**src/rtl/imem_loader_pkg.sv**
```systemverilog
// Shared constants and state encoding for the instruction-memory loader.
package imem_loader_pkg;

  localparam int XLEN_DEF    = 32;
  localparam int PC_BITS_DEF = 5;

  // All-zero word doubles as the NOP used to pad a short final instruction.
  localparam logic [31:0] NOP_INST = 32'h0000_0000;

  typedef enum logic [1:0] {
    ST_LOAD  = 2'd0,
    ST_FLUSH = 2'd1,
    ST_HOLD  = 2'd2,
    ST_RUN   = 2'd3
  } loader_state_e;

endpackage

```
**src/rtl/imem_loader_byte_packer.sv**
```systemverilog
// Packs accepted bytes little-endian into a word; emits a completed or zero-padded word on the
// accepting cycle.
module imem_byte_packer
  import imem_loader_pkg::*;
#(
  parameter int XLEN = XLEN_DEF
) (
  input  logic            clk,
  input  logic            rst,
  input  logic            clr,
  input  logic            accept,
  input  logic [7:0]      byte_in,
  input  logic            last,
  output logic            word_valid,
  output logic [XLEN-1:0] word
);

  localparam int LANES = XLEN / 8;
  localparam int IW    = $clog2(LANES);

  logic [IW-1:0]   byte_idx_q, byte_idx_d;
  logic [XLEN-1:0] pack_q, pack_d;

  // Lanes above the current index are still zero, so an early 'last' yields NOP padding for free.
  genvar gi;
  generate
    for (gi = 0; gi < LANES; gi++) begin : g_lane
      assign word[8*gi +: 8] = (accept && (byte_idx_q == IW'(gi))) ? byte_in : pack_q[8*gi +: 8];
    end
  endgenerate

  assign word_valid = accept && (last || (byte_idx_q == IW'(LANES - 1)));

  always_comb begin
    byte_idx_d = byte_idx_q;
    pack_d     = pack_q;
    if (clr) begin
      byte_idx_d = '0;
      pack_d     = NOP_INST[XLEN-1:0];
    end else if (accept) begin
      if (word_valid) begin
        byte_idx_d = '0;
        pack_d     = NOP_INST[XLEN-1:0];
      end else begin
        byte_idx_d = byte_idx_q + IW'(1);
        pack_d     = word;
      end
    end
  end

  always_ff @(posedge clk) begin
    if (rst) begin
      byte_idx_q <= '0;
      pack_q     <= NOP_INST[XLEN-1:0];
    end else begin
      byte_idx_q <= byte_idx_d;
      pack_q     <= pack_d;
    end
  end

endmodule

```
**src/rtl/imem_loader.sv**
```systemverilog
// Streams a byte-serial program into instruction memory, holding the cpu in reset until the
// final word is written plus a short settle period.
module imem_loader
  import imem_loader_pkg::*;
#(
  parameter int XLEN        = XLEN_DEF,
  parameter int PC_BITS     = PC_BITS_DEF,
  parameter int HOLD_CYCLES = 3
) (
  input  logic               clk,
  input  logic               rst,
  input  logic               s_valid,
  input  logic [7:0]         s_data,
  input  logic               s_last,
  output logic               s_ready,
  input  logic               reload,
  output logic               imem_we,
  output logic [PC_BITS-1:0] imem_addr,
  output logic [XLEN-1:0]    imem_wdata,
  output logic               cpu_rst,
  output logic               load_done,
  output logic [PC_BITS:0]   word_count,
  output logic               err_overflow
);

  localparam int HW = (HOLD_CYCLES > 1) ? $clog2(HOLD_CYCLES + 1) : 1;
  localparam logic [PC_BITS:0] DEPTH = {1'b1, {PC_BITS{1'b0}}};

  loader_state_e      state_q, state_d;
  logic [HW-1:0]      hold_cnt_q, hold_cnt_d;
  logic               imem_we_q, imem_we_d;
  logic [PC_BITS-1:0] imem_addr_q, imem_addr_d;
  logic [XLEN-1:0]    imem_wdata_q, imem_wdata_d;
  logic [PC_BITS:0]   word_count_q, word_count_d;
  logic               err_overflow_q, err_overflow_d;

  logic            handshake, mem_full, pk_accept, pk_clr, pk_valid;
  logic [XLEN-1:0] pk_word;

  assign handshake = s_valid && (state_q == ST_LOAD);
  assign mem_full  = (word_count_q == DEPTH);
  // Once memory is full, bytes are swallowed without reaching the packer so nothing wraps.
  assign pk_accept = handshake && !mem_full;

  imem_byte_packer #(.XLEN(XLEN)) u_packer (
    .clk        (clk),
    .rst        (rst),
    .clr        (pk_clr),
    .accept     (pk_accept),
    .byte_in    (s_data),
    .last       (s_last),
    .word_valid (pk_valid),
    .word       (pk_word)
  );

  always_comb begin
    state_d        = state_q;
    hold_cnt_d     = hold_cnt_q;
    imem_we_d      = 1'b0;
    imem_addr_d    = imem_addr_q;
    imem_wdata_d   = imem_wdata_q;
    word_count_d   = word_count_q;
    err_overflow_d = err_overflow_q;
    pk_clr         = 1'b0;
    unique case (state_q)
      ST_LOAD: begin
        if (handshake) begin
          if (mem_full) err_overflow_d = 1'b1;
          if (s_last)   state_d        = ST_FLUSH;
        end
        if (pk_valid) begin
          imem_we_d    = 1'b1;
          imem_addr_d  = word_count_q[PC_BITS-1:0];
          imem_wdata_d = pk_word;
          word_count_d = word_count_q + {{PC_BITS{1'b0}}, 1'b1};
        end
      end
      ST_FLUSH: begin
        state_d    = ST_HOLD;
        hold_cnt_d = HW'(HOLD_CYCLES - 1);
      end
      ST_HOLD: begin
        if (hold_cnt_q == '0) state_d    = ST_RUN;
        else                  hold_cnt_d = hold_cnt_q - HW'(1);
      end
      ST_RUN: begin
        if (reload) begin
          state_d        = ST_LOAD;
          word_count_d   = '0;
          err_overflow_d = 1'b0;
          pk_clr         = 1'b1;
        end
      end
      default: state_d = ST_LOAD;
    endcase
  end

  always_ff @(posedge clk) begin
    if (rst) begin
      state_q        <= ST_LOAD;
      hold_cnt_q     <= '0;
      imem_we_q      <= 1'b0;
      imem_addr_q    <= '0;
      imem_wdata_q   <= '0;
      word_count_q   <= '0;
      err_overflow_q <= 1'b0;
    end else begin
      state_q        <= state_d;
      hold_cnt_q     <= hold_cnt_d;
      imem_we_q      <= imem_we_d;
      imem_addr_q    <= imem_addr_d;
      imem_wdata_q   <= imem_wdata_d;
      word_count_q   <= word_count_d;
      err_overflow_q <= err_overflow_d;
    end
  end

  assign s_ready      = (state_q == ST_LOAD);
  assign cpu_rst      = (state_q != ST_RUN);
  assign load_done    = (state_q == ST_RUN);
  assign imem_we      = imem_we_q;
  assign imem_addr    = imem_addr_q;
  assign imem_wdata   = imem_wdata_q;
  assign word_count   = word_count_q;
  assign err_overflow = err_overflow_q;

endmodule

```
**config.mk**
```make
export PLATFORM = ihp-sg13g2
export DESIGN_NAME = imem_loader
export DESIGN_NICKNAME = d
export VERILOG_FILES = /design/src/rtl/imem_loader_pkg.sv /design/src/rtl/imem_loader_byte_packer.sv /design/src/rtl/imem_loader.sv
export SDC_FILE = /design/constraint.sdc
export NUM_CORES = 1
export LEC_CHECK = 0
export BUFFER_PORTS_ARGS = -buffer_cell sg13g2_buf_1
export CAP_MARGIN = 20
export CORE_UTILIZATION = 50
export CTS_CLUSTER_DIAMETER = 60
export CTS_CLUSTER_SIZE = 5
export DETAILED_ROUTE_END_ITERATION = 10
export PLACE_DENSITY = 0.75
export SETUP_SLACK_MARGIN = 0.15
export SYNTH_ARGS = -nofsm -noshare
export SYNTH_HDL_FRONTEND = slang
export SYNTH_SLANG_ARGS = --single-unit
```
**constraint.sdc**
```tcl
create_clock -name clk -period 1.75 [get_ports clk]
set_input_delay 0.0875 -clock clk [delete_from_list [all_inputs] [get_ports clk]]
set_output_delay 0.0875 -clock clk [all_outputs]
set_load 0.05 [all_outputs]
```
; Yosys cells after proc, flatten, opt, wreduce, memory -nomap -nowiden
; Cells that the tools add are included.
[totals]
out_inout_bits = 48
ff_bits = 83
wordCells = 72
input_bits = 13
[op_classes]
bitwise = 1
reduce_logical = 21
muxes = 23
eq_ne = 15
n_addsub = 3
[ops]
columns = op, n
row1 = $mux 32, 1
row2 = $mux 8, 4
row3 = $mux 2, 6
row4 = $mux 6, 2
row5 = $pmux 6 s2, 1
row6 = $ne 2x2->1 const B, 5
row7 = $eq 2x2->1 const B, 4
row8 = $pmux 2 s4, 1
row9 = $reduce_and 4->1, 2
row10 = $logic_and 1x1->1, 7
row11 = $add 6x1->6 const B, 1
row12 = $eq 6x6->1 const B, 1
row13 = $logic_not 2->1, 3
row14 = $mux 1, 6
row15 = $ne 2x1->1 const B, 3
row16 = $eq 2x1->1 const B, 2
row17 = $pmux 2 s2, 1
row18 = $reduce_and 2->1, 2
row19 = $reduce_bool 2->1, 2
row20 = $reduce_or 2->1, 2
row21 = $reduce_and 3->1, 1
row22 = $add 2x1->2 const B, 1
row23 = $pmux 1 s2, 1
row24 = $sub 2x1->2 const B, 1
row25 = other kinds (3), 3

; Depth between registers and ports, before layout
[logic_depth]
ltp_word = 6
mapped_depth = 9
depth_no_buf = 6

; Cells and area by module
; A second synthesis with hierarchy kept.
[unflattened]
hier_cells = 432
hier_area_um2 = 7517.0
[modules_own_cells]
columns = module, seq_area_each_um2, cells_each, area_per_inst_um2, instances
row1 = imem_loader, 2400.5, 235, 4142.2, 1
row2 = imem_byte_packer, 1665.6, 197, 3374.7, 1

; Least setup slack after synthesis
; No wires, ideal clock.
[synth_timing]
path_kind = register to register
startpoint = register word_count_q[0], in the netlist word_count[0]
endpoint = register imem_wdata_q[7], in the netlist imem_wdata[7]
setup_time_ps = 126
path_buffers = 2
stages_incl_launch_ff = 8
required_time_ps = 1624
setup_slack_ps = 476
synth_period_minus_slack_ps = 1274
arrival_time_ps = 1149
cell_sequence = dfrbpq_1 > nor4_1 > and2_1 > buf_4 > nor2_2 > buf_8 > a221oi_1 > nor3_1
[synth_between]
elab_chain_len = 5
word_cells_on_any_way = 7
classes_between = eq/ne: 1 / mux: 1 / reduce/logical: 5
[synth_rtl]
columns = item, line
row1 = from (decl), imem_loader.sv:34  ; logic [PC_BITS:0] word_count_q, word_count_d;
row2 = from (signal assigned), imem_loader.sv:113  ; word_count_q <= word_count_d;
row3 = $eq 6x6->1 *, imem_loader.sv:41  ; assign mem_full = (word_count_q == DEPTH);
row4 = $logic_not 1->1 *, imem_loader.sv:43  ; assign pk_accept = handshake && !mem_full;
row5 = $logic_and 1x1->1 *, imem_loader.sv:43
row6 = $logic_and 1x1->1 (on tied branches), "imem_loader_byte_packer.sv:28, imem_loader_byte_packer.sv:32"
row7 = $mux 8 / $reduce_and 2->1 (equally long branches), --
row8 = to (signal assigned), imem_loader.sv:112  ; imem_wdata_q <= imem_wdata_d;
row9 = to (decl), imem_loader.sv:33  ; logic [XLEN-1:0] imem_wdata_q, imem_wdata_d;
; Mark *: on every way between the ends. The rest lies on a longest branch, timed or not.
; A chain may end at the register's enable or synchronous reset.

; Worst setup path in the final report
[layout_timing]
startpoint = register state_q[1]
endpoint = register imem_wdata_q[17], in the netlist imem_wdata[17]
[layout_between]
elab_chain_len = 5
word_cells_on_any_way = 7
classes_between = mux: 1 / reduce/logical: 6
[layout_rtl]
columns = item, line
row1 = from (decl), imem_loader.sv:29  ; loader_state_e state_q, state_d;
row2 = from (signal assigned), imem_loader.sv:108  ; state_q <= state_d;
row3 = $logic_not 2->1 *, "imem_loader.sv:40, imem_loader.sv:65"
row4 = $logic_and 1x1->1, imem_loader.sv:40  ; assign handshake = s_valid && (state_q == ST_LOAD);
row5 = $logic_and 1x1->1, imem_loader.sv:43
row6 = $logic_and 1x1->1 (on tied branches), "imem_loader_byte_packer.sv:28, imem_loader_byte_packer.sv:32"
row7 = $mux 8 / $reduce_and 2->1 (equally long branches), --
; Marks and branches as above.

==> flow_metrics.env <==
export IMPL_outcome="finished with violations"
export IMPL_failed_checks="max-fanout violations"
export IMPL_worst_pin_slew_ns=0.4035
export IMPL_syn_avg_cell_area_um2=17.73
export IMPL_min_path_type="in -> reg"
export IMPL_finalSetupViolations=0
export IMPL_drv_fanout=1
export IMPL_dr_total_vias=3315
export IMPL_dr_pass1_iters=4
export IMPL_grt_pass1_vias=3323
export IMPL_arrival_ns=1.67
export IMPL_ant_nets=0
export IMPL_cts_tree="done"
export IMPL_routed_wl_mm=13.50
export IMPL_r2r_cells=5
export IMPL_critical_path_required_ns=1.96
export IMPL_cts_hold_buf=1
export IMPL_finalHoldViolCount=0
export IMPL_ir_worst_vdd_mv=9.173
export IMPL_place_congestion=0.4830
export IMPL_synth_comb_area_leader="simple AND/OR/NAND/NOR gates"
export IMPL_port_buffers=60
export IMPL_min_to="u_packer.pack_q[5]$_SDFFE_PP0P_"
export IMPL_final_util_pct=62.03
export IMPL_grt_use_total_pct=8.114
export IMPL_place_hpwl_mm=10.15
export IMPL_clk_latency_ns=0.33
export IMPL_slew_headroom_pct=83.91
export IMPL_antenna_cells=0
export IMPL_critPathMaxFanout=8
export IMPL_cts_buffers=17
export IMPL_grt_start_max_net_pins=17
export IMPL_cts_root_buf="buf_4"
export IMPL_ys_types=32
export IMPL_total_leakage_power_nw=369.1
export IMPL_rows=31
export IMPL_grt_setup_unrepaired="no"
export IMPL_synthCells=403
export IMPL_taps=0
export IMPL_wl_per_cell_um=23.03
export IMPL_maxCapViolations=0
export IMPL_timing_final_crit_share_pct=83.41
export IMPL_h_tree_depth=4
export IMPL_synth_compound_area_share_pct=15.46
export IMPL_hp_start="s_data[5]"
export IMPL_die_area_mm2=0.02389
export IMPL_netlist_area_mm2=0.007147
export IMPL_coreArea_mm2=0.01395
export IMPL_die_h_um=154.6
export IMPL_yosysSeqAreaShare_pct=56.89
export IMPL_crit_type="reg -> reg"
export IMPL_ys_seq_elements=83
export IMPL_cts_max_path_buffers=2
export IMPL_fmax_ghz=0.6851
export IMPL_fp_dieW_um=154.6
export IMPL_cp_cell_sequence="or2_2, nor2_1, nand3_1, a221oi_1, nor3_1"
export IMPL_yosys_warnings=1
export IMPL_endpoint_kind="flop"
export IMPL_route_detailed_drc=0
export IMPL_cts_resized=0
export IMPL_dr_first_iter_drc_count=223
export IMPL_layout_common_cells="buf_1, dfrbpq_1, tiehi"
export IMPL_r2r_start="state_q[1]$_SDFFE_PP0P_"
export IMPL_setup_tns_ns=0
export IMPL_grt_pass1_wl_mm=21.73
export IMPL_crit_slowest_cell="nand3_1"
export IMPL_clock_sinks=83
export IMPL_hold_depth=3
export IMPL_cts_setup_buffers=0
export IMPL_start_kind="flop"
export IMPL_fin_crit_ns=1.460
export IMPL_vias_per_cell=5.657
export IMPL_clkSlewWorstSetupHoldPaths_ns=0.03
export IMPL_start_util_pct=51.24
export IMPL_synthXorXnorAreaFrac_pct=0.2031
export IMPL_synthMuxAreaShare_pct=0.2539
export IMPL_timing_rr_end="imem_wdata[17]$_SDFFE_PP0P_"
export IMPL_fin_skew_ns=0.002805
export IMPL_slowest_delay_ns=0.40
export IMPL_mostFrequentLayoutCell="buf_1"
export IMPL_areaGrowthSynthToFinish_pct=21.07
export IMPL_r2r_setup_slack_ns=0.29
export IMPL_finalMaxSlewViolations=0
export IMPL_synth_simple_area_share_pct=20.56
export IMPL_io_pins=61
export IMPL_synthFlopType="dfrbpq_1"
export IMPL_final_layout_size_suffix_gt1_share_pct=5.461
export IMPL_final_nets=588
export IMPL_power_density_mw_per_mm2=528.2
export IMPL_overflow=0
export IMPL_antenna_found_initial=0
==> worst max-delay path by stage <==
| stage | end | slack, ns | cells after the start | startpoint |
|---|---|---|---|---|
| floorplan | imem_wdata[7]$_SDFFE_PP0P_ | 0.48 | 7 | word_count[0]$_SDFFE_PP0P_ |
| CTS | imem_wdata[22]$_SDFFE_PP0P_ | 0.32 | 5 | state_q[1]$_SDFFE_PP0P_ |
| detailed placement | imem_wdata[17]$_SDFFE_PP0P_ | 0.34 | 5 | state_q[1]$_SDFFE_PP0P_ |
| global route | imem_wdata[3]$_SDFFE_PP0P_ | 0.17 | 7 | word_count[1]$_SDFFE_PP0P_ |
| global placement | imem_wdata[16]$_SDFFE_PP0P_ | 0.37 | 7 | word_count[1]$_SDFFE_PP0P_ |
| finish | imem_wdata[17]$_SDFFE_PP0P_ | 0.29 | 5 | state_q[1]$_SDFFE_PP0P_ |
==> stage by stage <==
stage | power [mW] | hold WS (ns) | cell area, um^2 | cells | setup WS [ns]
floorplan | 3.246 | 0.1831 | 7742 | 485 | 0.4758
global placement | 3.375 | 0.2609 | 8158 | 554 | 0.3665
detailed placement | 3.390 | 0.2624 | 8158 | 554 | 0.3414
CTS | 4.598 | 0.01281 | 8637 | 585 | 0.3239
global route | 4.754 | 0.01562 | 8653 | 586 | 0.1680
finish | 4.570 | 0.04009 | 8653 | 586 | 0.2903
==> where the power goes <==
group / internal (mW) / switching, mW
sequential: 2.73 / 0.0465
combinational: 0.160 / 0.434
clock: 0.711 / 0.493
total: 3.60 / 0.973
==> per-layer routing <==
metal	share of wire [%]	GRT usage, %	wire length [um]
Metal2	53	22.14	7119
Metal4	6.3	0.1343	850
Metal3	41	11.48	5497
Metal5	0.20	0	27
==> final cells by class <==
| type | instances | area, um^2 |
|---|---|---|
| Timing Repair Buffer | 97 | 740.3 |
| Fill cell | 737 | 5296 |
| Clock buffer | 17 | 391.9 |
| Tie cell | 83 | 602.4 |
| Sequential cell | 83 | 4066 |
| Inverter | 31 | 174.2 |
| Multi-Input combinational cell | 262 | 2607 |
| Clock inverter | 13 | 70.76 |
==> state kept, by name (all words and copies together), names as in the netlist <==
register             count
hold_cnt_q               2
u_packer.pack_q         32
imem_addr                5
imem_we                  1
u_packer.byte_idx_q      2
state_q                  2
err_overflow             1
imem_wdata              32
word_count               6
==> cell families (layout without fill, tap and decap cells) <==
| kind of cell | Yosys count | in the layout |
|---|---|---|
| AND/OR/NAND/NOR | 165 | 165 |
| AO/OA/AOI/OAI | 95 | 95 |
| flip-flops | 83 | 83 |
| buffers and inverters | 57 | 158 |
| other | 1 | 83 |
| XOR/XNOR | 1 | 1 |
| multiplexers | 1 | 1 |
==> worst max-delay path, delay by kind of cell, from the launching register on <==
family	cells	cell delay (ns)
DFF	1	0.23
AOI/OAI and AO/OA	1	0.25
and+or+nand+nor	4	0.85
==> Yosys cell counts, drive strengths merged (3+ instances only) <==
master  instances  area [um^2]
nor4            6        97.98
nor2b           4        36.29
inv            31        174.2
nand2          36        268.5
buf            26        292.1
a21oi          11        110.7
nor3           27        252.2
nand2b          4        36.29
nor2           40        301.2
a221oi         33        479.0
o21ai          35        317.5
nand3b         10        127.0
and2           28        254.0
a21o           13        165.1
dfrbpq         83         4066
nand3           6        54.43
a22oi           3        32.55
Power figures use the tool's default switching activity.
